==> src/rtl/popcount_engine_if.sv <==
// Word/result handshake bundle for popcount_engine: valid/ready in, valid/ready out.
// The engine takes the slave side and the producer/consumer take the master side.
interface popcount_engine_if #(
    parameter int WIDTH = 8
);
    logic                         in_valid;
    logic                         in_ready;
    logic [WIDTH-1:0]             in_data;
    logic                         in_mode;
    logic                         out_valid;
    logic                         out_ready;
    logic [$clog2(WIDTH+1)-1:0]   out_count;

    modport master (
        output in_valid, in_data, in_mode, out_ready,
        input  in_ready, out_valid, out_count
    );

    modport slave (
        input  in_valid, in_data, in_mode, out_ready,
        output in_ready, out_valid, out_count
    );
endinterface

==> src/rtl/popcount_engine.sv <==
// Bit-count engine: clears up to STRIDE lowest set bits per cycle, result after max(1,ceil(p/STRIDE)) cycles.
// One word in flight; the result is held in DONE until out_ready, and no word is accepted meanwhile.
module popcount_engine #(
    parameter int WIDTH  = 8,
    parameter int STRIDE = 1
) (
    input  logic               clk,
    input  logic               rst,
    input  logic               clear,
    popcount_engine_if.slave   bus
);
    localparam int CW = $clog2(WIDTH + 1);
    localparam int KW = $clog2(STRIDE + 1);

    if (WIDTH < 1 || STRIDE < 1 || STRIDE > WIDTH) begin : g_bad_params
        $error("popcount_engine: need WIDTH >= 1 and STRIDE in 1..WIDTH");
    end

    typedef enum logic [1:0] {IDLE, COMPUTE, DONE} state_t;

    state_t                   state_r, state_n;
    logic [WIDTH-1:0]         num_r, num_n;
    logic [CW-1:0]            ctr_r, ctr_n;
    logic [STRIDE:0][WIDTH-1:0] stage;
    logic [KW-1:0]            k;

    // Each stage drops the lowest set bit; k counts stages that had something to drop.
    always_comb begin
        stage[0] = num_r;
        k        = '0;
        for (int i = 0; i < STRIDE; i++) begin
            stage[i+1] = stage[i] & (stage[i] - 1'b1);
            if (stage[i] != '0) begin
                k = k + KW'(1);
            end
        end
    end

    always_comb begin
        state_n = state_r;
        num_n   = num_r;
        ctr_n   = ctr_r;
        case (state_r)
            IDLE: begin
                if (bus.in_valid && !clear) begin
                    num_n   = bus.in_mode ? ~bus.in_data : bus.in_data;
                    ctr_n   = '0;
                    state_n = COMPUTE;
                end
            end
            COMPUTE: begin
                num_n = stage[STRIDE];
                ctr_n = ctr_r + CW'(k);
                if (stage[STRIDE] == '0) begin
                    state_n = DONE;
                end
            end
            DONE: begin
                if (bus.out_ready) begin
                    state_n = IDLE;
                end
            end
            default: state_n = IDLE;
        endcase
        // Abort overrides every transition, including a DONE handshake.
        if (clear) begin
            state_n = IDLE;
            num_n   = '0;
            ctr_n   = '0;
        end
    end

    always_ff @(posedge clk or posedge rst) begin
        if (rst) begin
            state_r <= IDLE;
            num_r   <= '0;
            ctr_r   <= '0;
        end else begin
            state_r <= state_n;
            num_r   <= num_n;
            ctr_r   <= ctr_n;
        end
    end

    assign bus.in_ready  = (state_r == IDLE) && !clear;
    assign bus.out_valid = (state_r == DONE);
    assign bus.out_count = ctr_r;
endmodule

==> src/flat_wrapper.sv <==
// flat-port wrapper written by rule: the top's interface ports become plain ports
module popcount_engine_flat 
#(
    parameter int WIDTH  = 8,
    parameter int STRIDE = 1
)
  (clk, rst, clear, bus_in_valid, bus_in_data, bus_in_mode, bus_out_ready, bus_in_ready, bus_out_valid, bus_out_count);
  popcount_engine_if #(.WIDTH(WIDTH)) bus_i ();
  input  logic clk;
  input  logic rst;
  input  logic clear;
  input wire logic [$bits(bus_i.in_valid)-1:0] bus_in_valid;
  input wire logic [$bits(bus_i.in_data)-1:0] bus_in_data;
  input wire logic [$bits(bus_i.in_mode)-1:0] bus_in_mode;
  input wire logic [$bits(bus_i.out_ready)-1:0] bus_out_ready;
  output wire logic [$bits(bus_i.in_ready)-1:0] bus_in_ready;
  output wire logic [$bits(bus_i.out_valid)-1:0] bus_out_valid;
  output wire logic [$bits(bus_i.out_count)-1:0] bus_out_count;
  assign bus_i.in_valid = bus_in_valid;
  assign bus_i.in_data = bus_in_data;
  assign bus_i.in_mode = bus_in_mode;
  assign bus_i.out_ready = bus_out_ready;
  assign bus_in_ready = bus_i.in_ready;
  assign bus_out_valid = bus_i.out_valid;
  assign bus_out_count = bus_i.out_count;
  popcount_engine #(.WIDTH(WIDTH), .STRIDE(STRIDE)) u_core (.clk(clk), .rst(rst), .clear(clear), .bus(bus_i));
endmodule
==> config.mk <==
export PLATFORM = asap7
export DESIGN_NAME = popcount_engine_flat
export DESIGN_NICKNAME = d
export VERILOG_FILES = /design/src/rtl/popcount_engine_if.sv /design/src/rtl/popcount_engine.sv /design/src/flat_wrapper.sv
export SDC_FILE = /design/constraint.sdc
export NUM_CORES = 1
export LEC_CHECK = 0
export BUFFER_PORTS_ARGS = -buffer_cell BUFx4_ASAP7_75t_R
export CORE_MARGIN = 1
export CORE_UTILIZATION = 55
export CORNER = BC
export DETAILED_ROUTE_END_ITERATION = 16
export PLACE_DENSITY_LB_ADDON = 0.12
export SLEW_MARGIN = 25
export SYNTH_ARGS = -nofsm -noshare
export SYNTH_HDL_FRONTEND = slang
export SYNTH_SLANG_ARGS = --single-unit
==> constraint.sdc <==
# times in ps, capacitances in fF
create_clock -name clk -period 201 [get_ports clk]
set_input_delay 10.05 -clock clk [delete_from_list [all_inputs] [get_ports clk]]
set_output_delay 10.05 -clock clk [all_outputs]
set_load 2 [all_outputs]
==> report_table.html, run 1 <==
<table>
<tr><th>Metric</th><th>Value</th></tr>
<tr><th colspan="2">Run status</th></tr>
<tr><td>Result of the run</td><td>complete, no violations</td></tr>
<tr><th colspan="2">Placed design</th></tr>
<tr><td>IO buf count</td><td>19</td></tr>
<tr><td>Final weighted congestion of routability-driven global placement</td><td>0.4880</td></tr>
<tr><td>DP HPWL</td><td>214.1 um</td></tr>
<tr><td>Cell count after placement</td><td>171</td></tr>
<tr><th colspan="2">Synthesis</th></tr>
<tr><td>Avg Synthesized Cell Area</td><td>0.1439 um2</td></tr>
<tr><td>Total number of yosys warnings</td><td>1</td></tr>
<tr><td>Register bit total from synthesis</td><td>14</td></tr>
<tr><td>Post-synth design cell area</td><td>14.25 um2</td></tr>
<tr><td>Unique masters post-synth</td><td>26</td></tr>
<tr><td>Proportion of synthesized chip area in sequential cells</td><td>roughly 37%</td></tr>
<tr><td>Cells after Synth</td><td>99</td></tr>
<tr><th colspan="2">Timing</th></tr>
<tr><td>Max-slew violation total from the final report</td><td>0</td></tr>
<tr><td>Fin Hold WS</td><td>roughly 0.95 ps</td></tr>
<tr><td>Final Setup Violations</td><td>0</td></tr>
<tr><td>Setup clock skew after layout</td><td>2.568 ps</td></tr>
<tr><td>Worst-case headroom to the max-slew limit</td><td>73.48%</td></tr>
<tr><td>Setup repair after global routing missed its margin</td><td>no</td></tr>
<tr><td>Transition time of the tightest slew-check pin</td><td>84.86 ps</td></tr>
<tr><td>Fmax</td><td>between 5 and 6 GHz</td></tr>
<tr><td>Clock period minus worst slack</td><td>approximately 180 ps</td></tr>
<tr><td>Final-layout setup total negative slack</td><td>0 ps</td></tr>
<tr><td>Final worst-path cycle share</td><td>89.50%</td></tr>
<tr><td>Number of endpoints with negative hold slack in the final report</td><td>0</td></tr>
<tr><th colspan="2">Route</th></tr>
<tr><td>M4 Wirelength</td><td>26 um</td></tr>
<tr><td>Number of remaining DRC errors</td><td>0</td></tr>
<tr><td>DRT M2 WL</td><td>~96 um</td></tr>
<tr><td>1st-iter DRT viols</td><td>25</td></tr>
<tr><td>Average wire per cell in the routed design</td><td>1.491 um</td></tr>
<tr><td>Wirelength, routed</td><td>261 um</td></tr>
<tr><td>Post-route ant nets</td><td>0</td></tr>
<tr><td>DR vias</td><td>1055</td></tr>
<tr><td>Detailed-routing iteration count for the pre-antenna-repair pass</td><td>2</td></tr>
<tr><td>M3 wire length</td><td>127 um</td></tr>
<tr><td>Via-per-instance ratio</td><td>6.029</td></tr>
<tr><th colspan="2">Global routing</th></tr>
<tr><td>Gr usage total</td><td>around 7%</td></tr>
<tr><td>Via count of the first global-routing pass</td><td>1044</td></tr>
<tr><td>Global-route wire length before repair</td><td>446 um</td></tr>
<tr><td>Aggregate global routing overflow</td><td>0</td></tr>
<tr><td>Pin count of the biggest net entering global routing</td><td>15</td></tr>
<tr><th colspan="2">Die</th></tr>
<tr><td>Chip width</td><td>7.089 um</td></tr>
<tr><td>Site Rows</td><td>18</td></tr>
<tr><td>Die area</td><td>50.25 um2</td></tr>
<tr><td>Core footprint</td><td>24.41 um2</td></tr>
<tr><td>Effective utilization at floorplan</td><td>58.36%</td></tr>
<tr><td>Die extent in y</td><td>about 7 um</td></tr>
<tr><td># IOs</td><td>20</td></tr>
<tr><th colspan="2">Clock tree</th></tr>
<tr><td>CTS tree</td><td>built</td></tr>
<tr><td>Clock H-tree levels</td><td>1</td></tr>
<tr><td>Bufs on Longest Clock Path</td><td>2</td></tr>
<tr><td>Root buffer selected by CTS</td><td>BUFx2</td></tr>
<tr><td>Quantity of gates resized following cts</td><td>0</td></tr>
<tr><td>Number of clock sinks seen by CTS</td><td>14</td></tr>
<tr><td>Total CTS buffers</td><td>3</td></tr>
<tr><td>Clock-pin transition on the worst setup and hold timing paths</td><td>around 19 ps</td></tr>
<tr><td>Post-CTS setup repair buffer count</td><td>0</td></tr>
<tr><td>Clock latency on the worst-skew pair</td><td>31 ps</td></tr>
<tr><th colspan="2">Cells and area</th></tr>
<tr><td>Filler cells</td><td>135</td></tr>
<tr><td>Area used by multi-input combinational logic</td><td>8.325 um2</td></tr>
<tr><td>Total area of sequential cells</td><td>5.307 um2</td></tr>
<tr><td>Share of cells above drive strength 1</td><td>roughly 47%</td></tr>
<tr><td>Number of nets in the layout</td><td>155</td></tr>
<tr><td>Area overhead of the layout relative to synthesis</td><td>29.68%</td></tr>
<tr><td>Fraction of the core area covered by cells at the end of the flow</td><td>75.69%</td></tr>
<tr><td>Diodes inserted</td><td>0</td></tr>
<tr><td>Final Instance Count excl. Fillers</td><td>175</td></tr>
<tr><th colspan="2">Power and ir drop</th></tr>
<tr><td>Power density over the cells</td><td>a little over 30000 nW/um2</td></tr>
<tr><td>Max VDD drop</td><td>12550 uV</td></tr>
<tr><td>Total power</td><td>570.6 uW</td></tr>
<tr><td>Leakage power</td><td>0.01014 uW</td></tr>
<tr><th colspan="2">Worst setup path</th></tr>
<tr><td>Maximum fanout count along the critical path</td><td>5</td></tr>
<tr><td>Element type at the critical path start</td><td>flip-flop</td></tr>
<tr><td>FF-to-FF path depth</td><td>5</td></tr>
<tr><td>Crit path capture type</td><td>flip-flop</td></tr>
<tr><td>Arrival time of data at the critical path endpoint</td><td>198 ps</td></tr>
<tr><td>Worst Path Required</td><td>219 ps</td></tr>
<tr><td>Critical path start-end classification</td><td>reg2reg</td></tr>
<tr><th colspan="2">Job</th></tr>
<tr><td>Count of max-cap constraint violations</td><td>0</td></tr>
<tr><th colspan="2">Min path</th></tr>
<tr><td>Class of the worst hold path</td><td>in2async</td></tr>
</table>
cell usage after synthesis:
master,instances,area [um2]
DFFASRHQNx1,14,5.307
AO21x1,9,0.7873
OA21x2,9,0.9185
XNOR2x2,9,1.443
INVx1,7,0.3062
AND2x2,6,0.5249
OAI22x1,6,0.8748
AND3x1,5,0.4374
NAND2x1,5,0.4374
OAI21x1,4,0.4666
OR3x1,4,0.3499
AND3x2,2,0.2041
AND4x1,2,0.2041
AOI211x1,2,0.3499
BUFx2,2,0.1458
INVx2,2,0.1166
OA211x2,2,0.2333
AND4x2,1,0.1166
AO211x2,1,0.2333
AO32x1,1,0.1166
MAJx2,1,0.1312
OA22x2,1,0.1458
OR2x2,1,0.08748
OR4x1,1,0.1021
TIEHIx1,1,0.04374
XOR2x2,1,0.1604
timing repair:
action                                  CTS  global route
endpoints found under the setup margin    0             0
endpoints found under the hold margin     1             0
hold buffers                              1             0
worst paths after layout:
path                                 start           endpoint  slack [ps]
setup / recovery           u_core.num_r[2]  u_core.state_r[0]          21
hold / removal                         rst    u_core.num_r[7]           1
setup reg to reg           u_core.num_r[2]  u_core.state_r[0]          21
hold reg to reg            u_core.num_r[7]    u_core.num_r[7]          42
max in group asynchronous              rst  u_core.state_r[0]         185
min in group clk            bus_in_data[4]    u_core.num_r[4]           3
per-stage QoR:
stage	worst slack (ps)	area, um2
after floorplan	25.45	14.81
after global placement	25.85	18.18
after detailed placement	24.10	18.18
after CTS	21.43	18.47
after global routing	17.01	18.47
final	21.10	18.47
registers in the layout, summed over array words and instances, names as in the netlist:
register and cells:
u_core.bus.out_count 4, u_core.num_r 8, u_core.state_r 2
worst max-delay path: stages, from the launching register on:
cell and delay [ps]:
DFFASRHQNx1 56, AND4x1 26, OA211x2 29, OR3x1 22
AO32x1 25, OAI21x1 9
power by group:
part / internal, uW / switching, uW
Clock: 20.3 / 32.8
Sequential: 122 / 36.3
Combinational: 190 / 170
Total: 332 / 239
routing by layer:
metal	vias up	global-route usage [%]	part of all wire, %
M5	0	3.157	4.2
M3	62	13.87	49
M6	0	0	0
M2	558	14.92	37
M4	15	2.671	10
M1	420	-	-
M7	-	0	0
area by class of cell:
class	count	area share [%]
Tie cell	14	3.315
Clock buffer	3	1.184
Inverter	9	2.289
Tap cell	36	5.683
Multi-Input combinational cell	73	45.07
Timing Repair Buffer	26	13.73
Sequential cell	14	28.73
logic make-up after synthesis:
group           after synthesis  synth area share (%)
xor+xnor                     10                 11.26
simple gates                 27                 17.30
buf+inv                      11                 3.992
flops                        14                 37.26
other cells                   1                0.3071
compound gates               35                 28.97
fa+ha+maj                     1                0.9212
cells in the final DEF (no fill, tap or decap), drive strengths merged:
master	n
BUF	29
DFFASRHQN	14
TIEHI	14
OA21	9
AO21	9
XNOR2	9
INV	9
AND3	7
AND2	6
OAI22	6
NAND2	5
OR3	4
OAI21	4
AND4	3
AOI211	2
OA211	2
XOR2	1
AO211	1
MAJ	1
OR2	1
AO32	1
OR4	1
OA22	1
(Power assumes the default switching activity.)
==> inputs of run 2 (changes only) <==
==> constraint.sdc (replaced) <==
# times in ps, capacitances in fF
create_clock -name clk -period 175 [get_ports clk]
set_input_delay 8.75 -clock clk [delete_from_list [all_inputs] [get_ports clk]]
set_output_delay 8.75 -clock clk [all_outputs]
set_load 2 [all_outputs]
==> run 2 against run 1 <==
Compared with the run above: flip-flop and latch count unchanged; critical path type unchanged; final area grew 5.0%; highest routed layer unchanged; non-clock buffer count rose by 8; combinational power grew 26%.
==> report_table.html, run 2 (synthesis gave the netlist of run 1 again) <==
<table>
<tr><th>Metric</th><th>Value</th></tr>
<tr><th colspan="2">Clock tree</th></tr>
<tr><td>Number of clock sinks seen by CTS</td><td>14</td></tr>
<tr><td>CTS tree</td><td>built</td></tr>
<tr><td>Clock latency on the worst-skew pair</td><td>32 ps</td></tr>
<tr><td>Root buffer selected by CTS</td><td>BUFx2</td></tr>
<tr><td>Bufs on Longest Clock Path</td><td>2</td></tr>
<tr><td>Clock-pin transition on the worst setup and hold timing paths</td><td>a little over 20 ps</td></tr>
<tr><td>Clock H-tree levels</td><td>1</td></tr>
<tr><td>Total CTS buffers</td><td>3</td></tr>
<tr><th colspan="2">Power and ir drop</th></tr>
<tr><td>Max VDD drop</td><td>16300 uV</td></tr>
<tr><td>Leakage power</td><td>0.01097 uW</td></tr>
<tr><td>Power density over the cells</td><td>37020 nW/um2</td></tr>
<tr><td>Total power</td><td>between 700 and 800 uW</td></tr>
<tr><th colspan="2">Route</th></tr>
<tr><td>Detailed-routing iteration count for the pre-antenna-repair pass</td><td>2</td></tr>
<tr><td>M3 wire length</td><td>143 um</td></tr>
<tr><td>Wirelength, routed</td><td>285 um</td></tr>
<tr><td>Post-route ant nets</td><td>0</td></tr>
<tr><td>Average wire per cell in the routed design</td><td>1.549 um</td></tr>
<tr><td>1st-iter DRT viols</td><td>11</td></tr>
<tr><td>DRT M2 WL</td><td>between 100 and 150 um</td></tr>
<tr><td>Via-per-instance ratio</td><td>6.163</td></tr>
<tr><td>M4 Wirelength</td><td>approximately 29 um</td></tr>
<tr><td>DR vias</td><td>between 1000 and 1500</td></tr>
<tr><td>Topmost layer with routed signal wires</td><td>M5</td></tr>
<tr><td>Number of remaining DRC errors</td><td>0</td></tr>
<tr><th colspan="2">Placed design</th></tr>
<tr><td>DP HPWL</td><td>224 um</td></tr>
<tr><td>Cell count after placement</td><td>between 150 and 200</td></tr>
<tr><td>Final weighted congestion of routability-driven global placement</td><td>0.4933</td></tr>
<tr><td>Post-Place Cell Area</td><td>18.53 um2</td></tr>
<tr><td>IO buf count</td><td>19</td></tr>
<tr><th colspan="2">Global routing</th></tr>
<tr><td>Global-route wire length before repair</td><td>466 um</td></tr>
<tr><td>Gr usage total</td><td>approximately 7.5%</td></tr>
<tr><td>Aggregate global routing overflow</td><td>0</td></tr>
<tr><td>Via count of the first global-routing pass</td><td>approximately 1100</td></tr>
<tr><td>Pin count of the biggest net entering global routing</td><td>15</td></tr>
<tr><th colspan="2">Timing</th></tr>
<tr><td>Final-layout setup total negative slack</td><td>0 ps</td></tr>
<tr><td>Setup repair after global routing missed its margin</td><td>no</td></tr>
<tr><td>Transition time of the tightest slew-check pin</td><td>85.99 ps</td></tr>
<tr><td>Worst-case headroom to the max-slew limit</td><td>roughly three quarters</td></tr>
<tr><td>Number of endpoints with negative hold slack in the final report</td><td>0</td></tr>
<tr><td>Final Setup Violations</td><td>0</td></tr>
<tr><td>Final worst-path cycle share</td><td>98.90%</td></tr>
<tr><td>Fmax</td><td>5.778 GHz</td></tr>
<tr><td>Max-slew violation total from the final report</td><td>0</td></tr>
<tr><td>Clock period minus worst slack</td><td>173.1 ps</td></tr>
<tr><td>Setup clock skew after layout</td><td>between 2 and 2.5 ps</td></tr>
<tr><th colspan="2">Cells and area</th></tr>
<tr><td>Share of cells above drive strength 1</td><td>about half</td></tr>
<tr><td>Area overhead of the layout relative to synthesis</td><td>36.13%</td></tr>
<tr><td>Most flop-heavy register</td><td>u_core.num_r</td></tr>
<tr><td>Diodes inserted</td><td>0</td></tr>
<tr><td>Most common library cell in the layout ignoring fill and taps</td><td>BUFx4</td></tr>
<tr><td>Fraction of the core area covered by cells at the end of the flow</td><td>79.45%</td></tr>
<tr><td>Filler cells</td><td>131</td></tr>
<tr><td>Final Instance Count excl. Fillers</td><td>roughly 180</td></tr>
<tr><td>Number of nets in the layout</td><td>~160</td></tr>
<tr><td>Total area of sequential cells</td><td>5.307 um2</td></tr>
<tr><td>Area used by multi-input combinational logic</td><td>roughly 8.4 um2</td></tr>
<tr><td>Max FFs per register</td><td>8</td></tr>
<tr><td>Leading cell types in the layout, fill and taps excluded</td><td>BUFx4, DFFASRHQNx1, TIEHIx1, BUFx3</td></tr>
<tr><td>Final design area excluding fillers</td><td>19.39 um2</td></tr>
<tr><th colspan="2">Worst setup path</th></tr>
<tr><td>Crit path capture type</td><td>flip-flop</td></tr>
<tr><td>Maximum fanout count along the critical path</td><td>4</td></tr>
<tr><td>Arrival time of data at the critical path endpoint</td><td>192 ps</td></tr>
<tr><td>Worst-case register-to-register setup slack</td><td>2 ps</td></tr>
<tr><td>Element type at the critical path start</td><td>flip-flop</td></tr>
<tr><td>Worst Path Required</td><td>194 ps</td></tr>
<tr><td>Critical path start-end classification</td><td>reg2reg</td></tr>
<tr><th colspan="2">Die</th></tr>
<tr><td>Effective utilization at floorplan</td><td>58.36%</td></tr>
<tr><td>Die extent in y</td><td>~7.1 um</td></tr>
<tr><td>Die area</td><td>50.25 um2</td></tr>
<tr><td>Site Rows</td><td>18</td></tr>
<tr><td>Core footprint</td><td>~24 um2</td></tr>
<tr><td># IOs</td><td>20</td></tr>
<tr><td>Chip width</td><td>7.089 um</td></tr>
<tr><th colspan="2">Min path</th></tr>
<tr><td>Class of the worst hold path</td><td>in2reg</td></tr>
<tr><th colspan="2">Run status</th></tr>
<tr><td>Result of the run</td><td>complete, no violations</td></tr>
<tr><th colspan="2">Job</th></tr>
<tr><td>Count of max-cap constraint violations</td><td>0</td></tr>
</table>
run 2: changes by cell type in the layout (fill, tap and decap cells not counted), sizes merged:
cell / previous run / this run
BUF: 29 / 38
run 2: cell type report:
cell class                      instances  area share, %
Multi-Input combinational cell         73          43.46
Sequential cell                        14          27.37
Timing Repair Buffer                   34          16.39
Tap cell                               36          5.414
Tie cell                               14          3.158
Inverter                                9          2.180
Clock buffer                            4          2.030
run 2: per-stage QoR:
step           worst slack, ps  hold WS (ps)
3_3_place_gp             5.434         33.08
2_1_floorplan           0.6451         12.79
6_report                 1.923         8.220
5_1_grt                 0.5735         8.055
4_1_cts                 0.1777        0.3001
3_5_place_dp             3.740         33.57
run 2: final timing paths:
path                                 startpoint                      end  cells past startpoint
worst max-delay path            u_core.num_r[3]  u_core.bus.out_count[1]                      5
max in group asynchronous                   rst  u_core.bus.out_count[1]                      3
worst min-delay path                bus_in_mode          u_core.num_r[1]                      3
min in group asynchronous                   rst          u_core.num_r[5]                      3
worst max register to register  u_core.num_r[3]  u_core.bus.out_count[1]                      5
worst min register to register  u_core.num_r[7]          u_core.num_r[7]                      1
run 2: what timing repair did:
item,CTS,global route
hold buffers,3,2
setup buffers,0,0
resized for setup,0,1
hold endpoints to repair,15,2
endpoints found under the setup margin,0,3
run 2: critical path: stages, from the launching register on:
cell and delay, ps:
DFFASRHQNx1 52, AND4x2 31, AND3x4 22, AOI211x1 13
XNOR2x2 27, OA21x2 15
run 2: routing by layer:
layer / GRT usage [%] / vias to the layer above
M7: 0 / -
M6: 0 / 0
M5: 2.389 / 0
M4: 2.922 / 14
M3: 15.26 / 79
M2: 15.98 / 604
M1: - / 437
run 2: power by group:
group	total, uW	switching, uW	internal (uW)
sequential	174	34.8	139
combinational	453	211	242
clock	91.1	42.3	48.8
total	718	288	430
==> inputs of run 3 (changes only) <==
--- a/config.mk
+++ b/config.mk
@@ -6,7 +6,6 @@
 export NUM_CORES = 1
 export LEC_CHECK = 0
 export BUFFER_PORTS_ARGS = -buffer_cell BUFx4_ASAP7_75t_R
-export CORE_MARGIN = 1
 export CORE_UTILIZATION = 55
 export CORNER = BC
 export DETAILED_ROUTE_END_ITERATION = 16
==> constraint.sdc (replaced) <==
# times in ps, capacitances in fF
create_clock -name clk -period 175 [get_ports clk]
set_input_delay 0 -clock clk [delete_from_list [all_inputs] [get_ports clk]]
set_output_delay 0 -clock clk [all_outputs]
set_load 2 [all_outputs]
==> run 3 against run 2 <==
Compared with the run above: clock skew increased by 0.16 ps; first-iteration DRC count increased by 36%; hold slack got worse by 6.8 ps; setup slack about the same; combinational power about the same; via count decreased by 1.1%; clock power about the same; core utilization increased by 0.60 points; global-route usage increased by 0.13 points.
==> report_table.html, run 3 (synthesis gave the netlist of run 1 again) <==
<table>
<tr><th>Metric</th><th>Value</th></tr>
<tr><th colspan="2">Placed design</th></tr>
<tr><td>Worst Setup Slack post-DPL</td><td>3.740 ps</td></tr>
<tr><td>Final weighted congestion of routability-driven global placement</td><td>0.4933</td></tr>
<tr><td>IO buf count</td><td>19</td></tr>
<tr><td>DP HPWL</td><td>224 um</td></tr>
<tr><th colspan="2">Cells and area</th></tr>
<tr><td>Filler cells</td><td>129</td></tr>
<tr><td>Diodes inserted</td><td>0</td></tr>
<tr><td>Most common library cell in the layout ignoring fill and taps</td><td>BUFx4</td></tr>
<tr><td>Number of nets in the layout</td><td>about 170</td></tr>
<tr><td>Share of cells above drive strength 1</td><td>50.67%</td></tr>
<tr><td>Leading cell types in the layout, fill and taps excluded</td><td>BUFx4, DFFASRHQNx1, TIEHIx1, BUFx2, BUFx3</td></tr>
<tr><td>Fraction of the core area covered by cells at the end of the flow</td><td>80.05%</td></tr>
<tr><td>Most flop-heavy register</td><td>u_core.num_r</td></tr>
<tr><td>Area used by multi-input combinational logic</td><td>between 8 and 9 um2</td></tr>
<tr><td>Max FFs per register</td><td>8</td></tr>
<tr><td>Area overhead of the layout relative to synthesis</td><td>37.15%</td></tr>
<tr><td>Total area of sequential cells</td><td>5.307 um2</td></tr>
<tr><th colspan="2">Run status</th></tr>
<tr><td>Result of the run</td><td>complete, no violations</td></tr>
<tr><th colspan="2">Route</th></tr>
<tr><td>M4 Wirelength</td><td>28 um</td></tr>
<tr><td>Via-per-instance ratio</td><td>6.032</td></tr>
<tr><td>Detailed-routing iteration count for the pre-antenna-repair pass</td><td>3</td></tr>
<tr><td>Average wire per cell in the routed design</td><td>1.532 um</td></tr>
<tr><td>DR vias</td><td>around 1100</td></tr>
<tr><td>Number of remaining DRC errors</td><td>0</td></tr>
<tr><td>Wirelength, routed</td><td>285 um</td></tr>
<tr><td>Post-route ant nets</td><td>0</td></tr>
<tr><td>DRT M2 WL</td><td>101 um</td></tr>
<tr><td>1st-iter DRT viols</td><td>15</td></tr>
<tr><td>M3 wire length</td><td>roughly 140 um</td></tr>
<tr><th colspan="2">Timing</th></tr>
<tr><td>Fin Hold WS</td><td>1.426 ps</td></tr>
<tr><td>Final-layout setup total negative slack</td><td>0 ps</td></tr>
<tr><td>Number of endpoints with negative hold slack in the final report</td><td>0</td></tr>
<tr><td>Final Setup Violations</td><td>0</td></tr>
<tr><td>Setup clock skew after layout</td><td>2.206 ps</td></tr>
<tr><td>Setup repair after global routing missed its margin</td><td>no</td></tr>
<tr><td>Clock period minus worst slack</td><td>approximately 170 ps</td></tr>
<tr><td>Final setup slack of the worst path</td><td>1.971 ps</td></tr>
<tr><td>Worst-case headroom to the max-slew limit</td><td>72.75%</td></tr>
<tr><td>Final worst-path cycle share</td><td>98.87%</td></tr>
<tr><td>Transition time of the tightest slew-check pin</td><td>87.18 ps</td></tr>
<tr><td>Max-slew violation total from the final report</td><td>0</td></tr>
<tr><td>Fmax</td><td>5.779 GHz</td></tr>
<tr><th colspan="2">Job</th></tr>
<tr><td>Count of max-cap constraint violations</td><td>0</td></tr>
<tr><th colspan="2">Power and ir drop</th></tr>
<tr><td>Power density over the cells</td><td>36790 nW/um2</td></tr>
<tr><td>Max VDD drop</td><td>16330 uV</td></tr>
<tr><td>Leakage power</td><td>0.01106 uW</td></tr>
<tr><td>Total power</td><td>~700 uW</td></tr>
<tr><th colspan="2">Die</th></tr>
<tr><td>Die extent in y</td><td>7.089 um</td></tr>
<tr><td>Site Rows</td><td>18</td></tr>
<tr><td>Die area</td><td>just over 50 um2</td></tr>
<tr><td>Chip width</td><td>7.089 um</td></tr>
<tr><td>Core footprint</td><td>24.41 um2</td></tr>
<tr><td>Effective utilization at floorplan</td><td>about three fifths</td></tr>
<tr><td># IOs</td><td>20</td></tr>
<tr><th colspan="2">Clock tree</th></tr>
<tr><td>Total CTS buffers</td><td>3</td></tr>
<tr><td>Clock H-tree levels</td><td>1</td></tr>
<tr><td>Post-CTS setup repair buffer count</td><td>0</td></tr>
<tr><td>Clock latency on the worst-skew pair</td><td>32 ps</td></tr>
<tr><td>Clock-pin transition on the worst setup and hold timing paths</td><td>21 ps</td></tr>
<tr><td>Root buffer selected by CTS</td><td>BUFx2</td></tr>
<tr><td>CTS tree</td><td>built</td></tr>
<tr><td>Bufs on Longest Clock Path</td><td>2</td></tr>
<tr><td>Number of clock sinks seen by CTS</td><td>14</td></tr>
<tr><th colspan="2">Worst setup path</th></tr>
<tr><td>Worst Path Required</td><td>194 ps</td></tr>
<tr><td>Startpoint of the most critical setup path</td><td>u_core.num_r[3]</td></tr>
<tr><td>Sequence of cells on the critical path</td><td>AND4x2, AND3x4, AOI211x1, XNOR2x2, OA21x2</td></tr>
<tr><td>Slowest stage cell, crit path</td><td>DFFASRHQNx1</td></tr>
<tr><td>Bufs and invs on worst path</td><td>0</td></tr>
<tr><td>Maximum fanout count along the critical path</td><td>4</td></tr>
<tr><td>Number of cells on the critical path</td><td>5</td></tr>
<tr><td>Family of cells with the greatest summed delay on the critical path</td><td>simple AND/OR/NAND/NOR gates</td></tr>
<tr><td>Slowest stage delay, CP</td><td>~52 ps</td></tr>
<tr><td>Worst R2R Start</td><td>u_core.num_r[3]</td></tr>
<tr><td>Worst reg2reg endpoint</td><td>u_core.bus.out_count[1]</td></tr>
<tr><td>Critical path start-end classification</td><td>reg2reg</td></tr>
<tr><td>Worst-case register-to-register setup slack</td><td>2 ps</td></tr>
<tr><td>FF-to-FF path depth</td><td>5</td></tr>
<tr><td>Arrival time of data at the critical path endpoint</td><td>192 ps</td></tr>
<tr><td>Crit path capture type</td><td>flip-flop</td></tr>
<tr><td>Element type at the critical path start</td><td>flip-flop</td></tr>
<tr><td>End of the critical path</td><td>u_core.bus.out_count[1]</td></tr>
<tr><th colspan="2">Global routing</th></tr>
<tr><td>Gr usage total</td><td>around 7.6%</td></tr>
<tr><td>Pin count of the biggest net entering global routing</td><td>15</td></tr>
<tr><td>Global-route wire length before repair</td><td>around 470 um</td></tr>
<tr><td>Aggregate global routing overflow</td><td>0</td></tr>
<tr><td>Via count of the first global-routing pass</td><td>between 1000 and 1500</td></tr>
<tr><th colspan="2">Min path</th></tr>
<tr><td>Class of the worst hold path</td><td>in2async</td></tr>
</table>
[run 3: what timing repair did]
action                     in CTS  in global routing
hold buffers                    6                  1
gates resized for setup         0                  1
hold endpoints to repair       18                  2
setup endpoints to repair       0                  3
[run 3: tightest hold or removal path, stage by stage]
cell and delay, ps:
BUFx2 10, BUFx4 17, INVx1 35
[run 3: worst min path at each step]
stage / startpoint / endpoint / slack, ps / cells after the start
CTS: bus_in_mode / u_core.num_r[1] / 0.04 / 3
finish: rst / u_core.num_r[5] / 1 / 3
detailed placement: clear / u_core.num_r[0] / 25 / 3
global placement: clear / u_core.num_r[0] / 24 / 3
floorplan: rst / u_core.bus.out_count[0] / 4 / 1
global route: bus_in_data[6] / u_core.num_r[6] / 2 / 4
[run 3: final cells by class]
type,count,share of cell area [%]
well taps,36,5.373
flip-flops and latches,14,27.16
inverters,9,2.164
clock buffers,4,2.015
repair buffers,36,17.01
tie cells,14,3.134
multi-input cells,73,43.13
[run 3: per-stage QoR]
step	instances	cell area (um2)
finish	186	19.54
global route	186	19.54
CTS	185	19.36
detailed placement	175	18.53
global placement	175	18.53
floorplan	112	14.81
[run 3: power breakdown]
part           total [uW]  switching [uW]  leakage [uW]  internal, uW
clock network        91.4            42.6      0.000283          48.8
logic                 453             211       0.00931           242
registers             174            34.7       0.00147           139
total                 719             288        0.0111           431
[run 3: per-layer routing]
layer | vias up | GRT usage [%] | part of all wire (%)
M7 | - | 0 | 0
M1 | 441 | - | -
M5 | 0 | 2.474 | 3.2
M2 | 600 | 16.28 | 35
M6 | 0 | 0 | 0
M4 | 13 | 2.922 | 9.8
M3 | 68 | 15.52 | 51
